### src/rtl/core_launcher.sv
// rtl/core_launcher.sv - host-side initiator: preload register file, Start/Ack with timeout, stream dump
module core_launcher #(
    parameter int NUM_REGS = 16,
    parameter int ADDR_W   = 4,
    parameter int DATA_W   = 8,
    parameter int TIMEOUT  = 1023,
    parameter int TO_W     = 10
) (
    input  logic              Clk,
    input  logic              Reset,
    input  logic              Go,
    input  logic [DATA_W-1:0] InitVal,
    output logic              Busy,
    output logic              Done,
    output logic              TimedOut,
    output logic              RfWe,
    output logic [ADDR_W-1:0] RfAddr,
    output logic [DATA_W-1:0] RfWrData,
    input  logic [DATA_W-1:0] RfRdData,
    output logic              Start,
    input  logic              Ack,
    output logic              DumpValid,
    output logic [ADDR_W-1:0] DumpAddr,
    output logic [DATA_W-1:0] DumpData,
    input  logic              DumpReady
);

    typedef enum logic [2:0] {
        S_IDLE, S_INIT, S_START, S_WAIT, S_DUMP, S_DONE
    } state_t;

    localparam logic [ADDR_W-1:0] LAST_IDX = ADDR_W'(NUM_REGS - 1);
    localparam logic [TO_W-1:0]   LAST_CNT = TO_W'(TIMEOUT - 1);

    state_t            state;
    logic [ADDR_W-1:0] idx;
    logic [TO_W-1:0]   cnt;
    logic [DATA_W-1:0] seed;
    logic              timed_out;

    always_ff @(posedge Clk or negedge Reset) begin
        if (!Reset) begin
            state     <= S_IDLE;
            idx       <= '0;
            cnt       <= '0;
            seed      <= '0;
            timed_out <= 1'b0;
        end else begin
            case (state)
                S_IDLE: begin
                    if (Go) begin
                        seed      <= InitVal;
                        timed_out <= 1'b0;
                        idx       <= '0;
                        state     <= S_INIT;
                    end
                end
                S_INIT: begin
                    if (idx == LAST_IDX) begin
                        idx   <= '0;
                        state <= S_START;
                    end else begin
                        idx <= idx + 1'b1;
                    end
                end
                S_START: begin
                    cnt   <= '0;
                    state <= S_WAIT;
                end
                S_WAIT: begin
                    // Ack wins over an expiry landing in the same cycle
                    if (Ack) begin
                        idx   <= '0;
                        state <= S_DUMP;
                    end else if (cnt == LAST_CNT) begin
                        timed_out <= 1'b1;
                        idx       <= '0;
                        state     <= S_DUMP;
                    end else begin
                        cnt <= cnt + 1'b1;
                    end
                end
                S_DUMP: begin
                    if (DumpReady) begin
                        if (idx == LAST_IDX) begin
                            idx   <= '0;
                            state <= S_DONE;
                        end else begin
                            idx <= idx + 1'b1;
                        end
                    end
                end
                S_DONE:  state <= S_IDLE;
                default: state <= S_IDLE;
            endcase
        end
    end

    // Decoded from the state register only, so async reset clears them at once
    assign Busy      = (state != S_IDLE);
    assign RfWe      = (state == S_INIT);
    assign Start     = (state == S_START);
    assign DumpValid = (state == S_DUMP);
    assign Done      = (state == S_DONE);
    assign TimedOut  = timed_out;
    assign RfAddr    = (RfWe || DumpValid) ? idx : '0;
    assign RfWrData  = RfWe ? seed : '0;
    assign DumpAddr  = DumpValid ? idx : '0;
    assign DumpData  = DumpValid ? RfRdData : '0;

endmodule

### config.mk
export PLATFORM = asap7
export DESIGN_NAME = core_launcher
export DESIGN_NICKNAME = d
export VERILOG_FILES = /design/src/rtl/core_launcher.sv
export SDC_FILE = /design/constraint.sdc
export NUM_CORES = 1
export LEC_CHECK = 0
export BUFFER_PORTS_ARGS = -buffer_cell BUFx4_ASAP7_75t_R
export CAP_MARGIN = 10
export CORE_ASPECT_RATIO = 1.4
export CORE_UTILIZATION = 30
export CORNER = BC
export DETAILED_ROUTE_END_ITERATION = 8
export GPL_ROUTABILITY_DRIVEN = 0
export GPL_TIMING_DRIVEN = 0
export PLACE_DENSITY = 0.59
export SYNTH_ARGS = -nofsm -noshare
export SYNTH_HDL_FRONTEND = slang
export SYNTH_SLANG_ARGS = --single-unit
### constraint.sdc
# times in ps, capacitances in fF
create_clock -name Clk -period 240 [get_ports Clk]
set_input_delay 48 -clock Clk [delete_from_list [all_inputs] [get_ports Clk]]
set_output_delay 48 -clock Clk [all_outputs]
set_load 2 [all_outputs]
==> results of run 1 <==
[final timing paths]
kind | endpoint | slack (ps) | cells past startpoint
setup / recovery | DumpAddr[1] | 6 | 5
hold / removal | seed[5] | 12 | 1
setup reg to reg | cnt[9] | 10 | 7
hold reg to reg | cnt[8] | 40 | 1
max in group asynchronous | cnt[0] | 208 | 1
min in group Clk | seed[2] | 25 | 2
[metrics by stage]
step           std cells  TNS, ps  hold WS [ps]  setup slack (ps)  total power, mW
2_1_floorplan        193        0          31.1              26.9            0.728
3_3_place_gp         319        0          39.4              14.8            0.869
3_5_place_dp         319        0          39.9              15.7            0.870
4_1_cts              324        0          14.0              1.24            0.961
5_1_grt              328    -5.33          11.6             -1.79             1.01
6_report             328        0          11.8              6.42            0.976
[worst reg2reg max path: cells and delay by family (launching register included)]
kind | cells | stage delay (ps)
flip-flops | 1 | 56
AO/OA/AOI/OAI | 3 | 51
buffers and inverters | 2 | 42
AND/OR/NAND/NOR | 2 | 68
[flip-flops by register name, indices dropped and copies added (netlist names)]
register and count:
cnt 10, seed 8, idx 4, state 3
TimedOut 1
[power by group]
part           total, mW  internal, mW  switching, mW  leakage [nW]
logic              0.635         0.307          0.328          13.6
clock network     0.0836        0.0359         0.0477         0.283
registers          0.258         0.207         0.0505          2.79
[kinds of logic (layout without fill, tap and decap cells)]
logic type	count (synthesis)	in the layout
AOI/OAI and AO/OA	43	43
xor gates and xnor gates	1	1
buffers and inverters	25	84
DFF	26	26
other	1	26
and+or+nand+nor	72	72
[per-layer routing]
layer	share of wire [%]	vias to the layer above	routed length, um
M5	4.5	0	22
M3	51	86	252
M7	0	-	0
M6	0	0	0
M4	7.1	25	35
M2	37	1016	180
M1	-	727	-
[final cells by class]
cell class | count | share of cell area (%)
Inverter | 16 | 2.52
Sequential cell | 26 | 30.5
Tie cell | 26 | 3.51
Tap cell | 76 | 6.85
Timing Repair Buffer | 55 | 17.1
Buffer | 9 | 2.66
Clock buffer | 4 | 1.22
Multi-Input combinational cell | 116 | 35.7
[placed cells by master (no fill, tap or decap), drive strengths merged, types with 3 or more instances in the layout]
master / count
OA211: 9
AO21: 16
OR3: 9
INV: 16
TIEHI: 26
AOI21: 5
NOR2: 20
OAI21: 7
AND3: 23
NAND2: 6
AND2: 3
DFFASRHQN: 26
BUF: 68
OR4: 5
[timing repair]
action | 4_1_cts | 5_1_grt
endpoints found under the setup margin | 19 | 21
gates resized for setup | 2 | 2
gates cloned | 0 | 0
setup buffers | 1 | 4
[synthesized netlist by cell type (2+ instances only)]
master,n,share of area [%]
NOR2x1,20,7.6
OR4x1,4,1.8
AND3x1,23,8.7
AOI21x1,5,2.5
AND2x2,3,1.1
BUFx2,6,1.9
OR3x1,5,1.9
OR3x2,3,1.3
BUFx6f,2,1.3
AO21x1,16,6.1
OAI21x1,7,3.5
DFFASRHQNx1,26,43
OA211x2,9,4.6
NAND2x1,6,2.3
INVx1,14,2.7
OA21x2,2,0.88
==> flow_summary.json, run 1 <==
{
  "status": "complete, no violations",
  "grtUsagem4_pct": 1.23,
  "fin_worst_skew_ps": 3.44,
  "p_leak_nw": 16.7,
  "required_ps": 192,
  "multi_input_area_um2": 11.5,
  "slew_headroom_pct": 83.1,
  "dpl.hpwl_um": 386,
  "core-area_um2": 75.3,
  "rr_startpoint": "cnt[2]",
  "ctsHoldBuffers": 0,
  "numPortBuffers": 50,
  "grt_usage_pct": 5.24,
  "clockBufferDepth": 2,
  "final.fill_count": 404,
  "die_w_um": 9.41,
  "synth_compound_area_share_pct": 20.5,
  "syn_inst": 168,
  "post-route-period-util_pct": 97.3,
  "die_area_um2": 116,
  "wirelength_um": 491,
  "post_dp_cell_area_um2": 31.5,
  "grt_pass1_wl_um": 790,
  "grt.overflow.total": 0,
  "drt_iter0_drc": 37,
  "fp-row-count": 38,
  "antenna_cells": 0,
  "num_io_pins": 51,
  "peakVddDrop_mv": 4.73,
  "synth-seq-cells": 26,
  "crit_type": "reg2out",
  "htree_levels": 1,
  "cp_slowest_cell": "DFFASRHQNx1",
  "synth_ff_type": "DFFASRHQNx1",
  "use_m2_pct": 10.5,
  "vias": 1854,
  "cp_cell_sequence": "BUFx3 > AND2x2 > BUFx3 > AND3x1 > BUFx4",
  "ys_types": 33,
  "use_m3_pct": 11.4,
  "ys_seq_area_share_pct": 42.7,
  "fin_nets": 274,
  "min_path_type": "in2async",
  "drc_errors": 0,
  "crit_start": "state[0]",
  "cp-start-kind": "register",
  "wl_per_cell_um": 1.50,
  "slowest_delay_ps": 44,
  "hold_viol_final": 0,
  "numCtsBuffers": 3,
  "clock_latency_ps": 37,
  "synth_xor_area_share_pct": 0.695,
  "grt_max_degree": 27,
  "slew_viol_final": 0,
  "worst-path-buf-inv": 3,
  "avgViaCountPerCell": 5.65,
  "p_per_area_nw_per_um2": 30200,
  "first_pass_iters": 3,
  "critPathMaxFanout": 10,
  "crit_top_cell": "BUFx3",
  "end_kind": "output port",
  "worstPathArrival_ps": 186,
  "syn_area_um2": 23.1,
  "cts_tree": "done",
  "synthArstFlopShare_pct": 100,
  "synth_comb_area_leader": "simple AND/OR/NAND/NOR gates",
  "design_area_um2": 32.4,
  "die_y_um": 12.4,
  "max_cap_violations": 0,
  "period_minus_slack_ps": 234,
  "final-seq-area_um2": 9.86,
  "yosysWarnings": 1,
  "root_buffer": "BUFx2",
  "ant_nets": 0,
  "setup_viol": 0,
  "critPathTopFamily": "buffers and inverters",
  "fmax_mhz": 4280,
  "grt.busiest_layer": "M3",
  "clkTransAtPathRegs_ps": 31,
  "drive_gt1_share_pct": 37.7,
  "cts.sinks": 26,
  "start_util_pct": 30.6,
  "grt_pass1_vias": 1742,
  "utilization_pct": 43.0,
  "synthSimpleGateAreaFrac_pct": 28.8,
  "area_delta_synth_final_pct": 40.3,
  "worstMarginPinSlew_ps": 53.9,
  "synth_fa_ha_area_share_pct": 0,
  "syn_area_per_cell_um2": 0.137,
  "rsz0062_at_grt": "yes"
}
No activity file was read; power rests on OpenSTA's default activity.
==> run 2: changes to the inputs <==
Settings changed: CORE_ASPECT_RATIO 1.4 to default, REMOVE_ABC_BUFFERS from default to 1.
==> run 2 against run 1 <==
- flip-flop and latch count unchanged
- first-iteration DRC count decreased by 8.1%
- core utilization decreased by 0.14 points
- power increased by 1.2%
- die area decreased by 0.42%
- highest routed layer unchanged
- critical path depth unchanged
- final area decreased by 0.63%
==> flow_summary.json, run 2 (synthesis results as in run 1) <==
{
  "largest_register_ffs": 10,
  "drive_gt1_share_pct": 37.8,
  "clockBufferDepth": 2,
  "rsz0062_at_grt": "yes",
  "wl_per_cell_um": 1.55,
  "cp_slowest_cell": "DFFASRHQNx1",
  "cts.sinks": 26,
  "post-route-period-util_pct": 98.6,
  "area_delta_synth_final_pct": 39.4,
  "clock_latency_ps": 39,
  "cts_tree": "done",
  "min_path_type": "in2async",
  "start_util_pct": 30.7,
  "avgViaCountPerCell": 5.85,
  "numCtsBuffers": 3,
  "fmax_mhz": 4230,
  "rr_startpoint": "cnt[5]",
  "root_buffer": "BUFx2",
  "setup_slack_ps": 3.45,
  "place_ws_ps": -37.4,
  "die_y_um": 10.8,
  "grt_usage_pct": 5.36,
  "switchingPower_uw": 438,
  "antenna_cells": 0,
  "ant_nets": 0,
  "numPortBuffers": 50,
  "critPathTopFamily": "flip-flops",
  "final.fill_count": 426,
  "wirelength_um": 488,
  "status": "complete, no violations",
  "utilization_pct": 42.8,
  "seqPwrFrac_pct": 26.5,
  "p_leak_nw": 17.1,
  "drc_errors": 0,
  "crit_start": "state[2]",
  "internal-power_uw": 550,
  "wl_m2_um": 197,
  "route.m4.wl_um": 45,
  "p_per_area_nw_per_um2": 30700,
  "slew_headroom_pct": 81.2,
  "setup_viol": 0,
  "end_kind": "output port",
  "fin_worst_skew_ps": 4.70,
  "slew_viol_final": 0,
  "cp-start-kind": "register",
  "power_uw": 988,
  "required_ps": 192,
  "pwr-share-comb_pct": 66.3,
  "fin_nets": 273,
  "wl_m3_um": 220,
  "period_minus_slack_ps": 237,
  "fp-row-count": 32,
  "peakVddDrop_mv": 6.39,
  "p_clk_share_pct": 7.2,
  "grt_pass1_vias": 1763,
  "dpl.hpwl_um": 349,
  "final_cell_mix": "BUFx4, DFFASRHQNx1, TIEHIx1, AND3x1, NOR2x1",
  "cp_cell_sequence": "BUFx6f > XOR2x2 > NAND2x1 > NOR2x1 > BUFx4",
  "hold_viol_final": 0,
  "first_pass_iters": 2,
  "drt_iter0_drc": 34,
  "fin_tns_setup_ps": 0,
  "critPathMaxFanout": 8,
  "die_w_um": 10.8,
  "die_area_um2": 116,
  "crit_type": "reg2out",
  "grt.overflow.total": 0,
  "reg_top3": "cnt: 10 flops, seed: 8 flops, idx: 4 flops",
  "max_cap_violations": 0,
  "worstPathArrival_ps": 189,
  "regMostFlops": "cnt",
  "worstMarginPinSlew_ps": 60.1,
  "clkTransAtPathRegs_ps": 34,
  "vias": 1844,
  "htree_levels": 1,
  "final_common_cell": "BUFx4",
  "core-area_um2": 75.1,
  "grt_pass1_wl_um": 801,
  "slowest_delay_ps": 57,
  "grt_max_degree": 27,
  "swShare_pct": 44.4,
  "worst-path-buf-inv": 2,
  "num_io_pins": 51
}
run 2: cell type report:
type / count / area [um2] / share of cell area (%)
tap: 64 / 1.87 / 5.80
multi-input combinational: 117 / 11.7 / 36.4
clock buffer: 3 / 0.219 / 0.680
clock inverter: 1 / 0.0729 / 0.227
sequential: 26 / 9.86 / 30.6
inverter: 16 / 0.831 / 2.58
tie: 26 / 1.14 / 3.54
timing repair buffer: 62 / 6.46 / 20.1
run 2: power groups by stage:
stage               registers [mW]  clock network, mW  logic, mW
floorplan                    0.283                  0      0.411
global placement             0.292                  0      0.543
detailed placement           0.292                  0      0.544
CTS                          0.259             0.0732      0.636
global route                 0.266             0.0762      0.685
finish                       0.262             0.0710      0.656
run 2: through the flow:
step                area [um2]  instances  hold WS, ps
floorplan                 23.3        184         31.1
global placement          30.3        298         40.6
detailed placement        30.3        298         40.5
CTS                       31.7        312         11.9
global route              32.2        315         10.1
finish                    32.2        315         11.7
run 2: final timing paths:
| check | end | slack, ps | cells past startpoint |
|---|---|---|---|
| setup / recovery | RfAddr[3] | 3 | 5 |
| hold / removal | seed[6] | 12 | 1 |
| setup reg to reg | idx[3] | 10 | 5 |
| hold reg to reg | cnt[8] | 42 | 1 |
| max in group asynchronous | state[0] | 210 | 1 |
| min in group Clk | seed[7] | 23 | 2 |
run 2: routing by layer:
layer  part of all wire, %  global-route usage [%]  up-vias
M7                       0                       0        -
M6                       0                       0        0
M5                     4.7                    1.42        0
M4                     9.2                    2.12       31
M3                      45                    10.3      105
M2                      40                    12.4      981
M1                       -                       -      727
run 2: what timing repair did:
| action | CTS | global route |
|---|---|---|
| hold buffers | 0 | 0 |
| setup endpoints to repair | 40 | 9 |
| pin swaps | 2 | 1 |
| setup buffers | 9 | 3 |
| cloned | 1 | 0 |
| gates resized for setup | 2 | 5 |
| hold endpoints to repair | 0 | 0 |
==> run 3: changes to the inputs <==
Clock period 240 ps to 300 ps, I/O delays scaled along.
==> run 3 against run 2 <==
- power shrank 27%
- first-iteration DRC count rose by 5.9%
- largest cell class unchanged
- critical path type unchanged
- core utilization is 1.9 points lower
==> flow_summary.json, run 3 (synthesis results as in run 1) <==
{
  "cp_cell_sequence": "INVx1 > OR3x1 > NOR2x1 > BUFx4",
  "critPathMaxFanout": 15,
  "root_buffer": "BUFx2",
  "status": "complete, no violations",
  "drive_gt1_share_pct": 34.3,
  "start_util_pct": 30.7,
  "largest_register_ffs": 10,
  "instances_no_fill": 303,
  "final.fill_count": 416,
  "peakVddDrop_mv": 5.15,
  "end_kind": "output port",
  "fin_worst_skew_ps": 3.88,
  "die_area_um2": 116,
  "setup_viol": 0,
  "dpl.hpwl_um": 349,
  "setup_slack_ps": 9.37,
  "worstMarginPinSlew_ps": 94.4,
  "critPathTopFamily": "flip-flops",
  "grt_max_degree": 27,
  "fin_tns_setup_ps": 0,
  "slowest_delay_ps": 81,
  "first_pass_iters": 2,
  "cts.sinks": 26,
  "ant_nets": 0,
  "slew_headroom_pct": 70.5,
  "drt_iter0_drc": 36,
  "reg_top3": "cnt: 10 flops, seed: 8 flops, idx: 4 flops",
  "place_ws_ps": 22.5,
  "antenna_cells": 0,
  "p_per_area_nw_per_um2": 23600,
  "slew_viol_final": 0,
  "final_common_cell": "BUFx4",
  "htree_levels": 1,
  "final_cell_mix": "BUFx4, DFFASRHQNx1, TIEHIx1, AND3x1, NOR2x1",
  "vias": 1767,
  "clkTransAtPathRegs_ps": 34,
  "numCtsBuffers": 3,
  "clock_latency_ps": 38,
  "multi_input_area_um2": 11.5,
  "fp-row-count": 32,
  "numPortBuffers": 50,
  "die_y_um": 10.8,
  "dpl.cell_count": 298,
  "fin_nets": 261,
  "utilization_pct": 40.9,
  "cp-start-kind": "register",
  "cts_tree": "done",
  "grt_pass1_vias": 1690,
  "avgViaCountPerCell": 5.83,
  "die_w_um": 10.8,
  "fmax_mhz": 3440,
  "core-area_um2": 75.1,
  "max_cap_violations": 0,
  "wirelength_um": 464,
  "period_minus_slack_ps": 291,
  "regMostFlops": "cnt",
  "area_delta_synth_final_pct": 33.1,
  "worst-path-buf-inv": 2,
  "cp_slowest_cell": "DFFASRHQNx1",
  "final-seq-area_um2": 9.86,
  "rsz0062_at_grt": "no",
  "holdWs_ps": 24.8,
  "crit_type": "reg2out",
  "wl_per_cell_um": 1.53,
  "drc_errors": 0,
  "p_leak_nw": 15.4,
  "grt.overflow.total": 0,
  "clockBufferDepth": 2,
  "num_io_pins": 51,
  "grt_pass1_wl_um": 766,
  "min_path_type": "in2async",
  "post-route-period-util_pct": 96.9,
  "worstPathArrival_ps": 231,
  "required_ps": 240,
  "hold_viol_final": 0,
  "grt_usage_pct": 5.09
}
run 3: cell types whose count changed in the layout (fill, tap and decap cells not counted), sizes merged:
cell  delta
OR3      -1
BUF     -11
run 3: final timing paths:
path | start | to | slack [ps] | cells past startpoint
worst max-delay path | state[1] | RfWrData[0] | 9 | 4
worst min-delay path | Reset | seed[1] | 25 | 1
worst max register to register | cnt[5] | cnt[7] | 47 | 5
worst min register to register | cnt[8] | cnt[8] | 41 | 1
max in group asynchronous | Reset | state[0] | 258 | 1
min in group Clk | InitVal[6] | seed[6] | 36 | 2
run 3: routing by layer:
layer  part of all wire [%]  track usage [%]  vias up  wire length (um)
M7                        0                0        -                 0
M6                        0                0        0                 0
M5                      5.0             1.42        0                23
M4                      8.8             1.97       31                41
M3                       44             9.44       98               205
M2                       42             12.2      937               193
M1                        -                -      701                 -
run 3: layout make-up:
type | instances | share of cell area (%)
inverter | 16 | 2.66
clock inverter | 1 | 0.237
timing repair buffer | 51 | 16.9
sequential | 26 | 32.1
tap | 64 | 6.08
tie | 26 | 3.70
multi-input combinational | 116 | 37.6
clock buffer | 3 | 0.712
run 3: power breakdown:
| group | internal (mW) | leakage (nW) | switching [mW] |
|---|---|---|---|
| clock | 0.0158 | 0.179 | 0.0406 |
| sequential | 0.166 | 2.79 | 0.0570 |
| combinational | 0.209 | 12.4 | 0.235 |
| total | 0.391 | 15.4 | 0.333 |
run 3: stage by stage:
stage,instance area (um2),power (mW)
after floorplan,23.3,0.555
after global placement,30.3,0.668
after detailed placement,30.3,0.669
after CTS,30.7,0.730
after global routing,30.7,0.754
final,30.7,0.724
run 3: repair_timing:
action	in CTS	in global routing
setup endpoints to repair	10	0
hold endpoints to repair	0	0
hold buffers	0	0
gates resized for setup	1	0
setup buffers	1	0
run 3: worst register-to-register path: cells and delay by family (launching register included):
kind,cells,stage delay [ps]
AOI/OAI and AO/OA,1,50
DFF,1,58
and+or+nand+nor,4,132
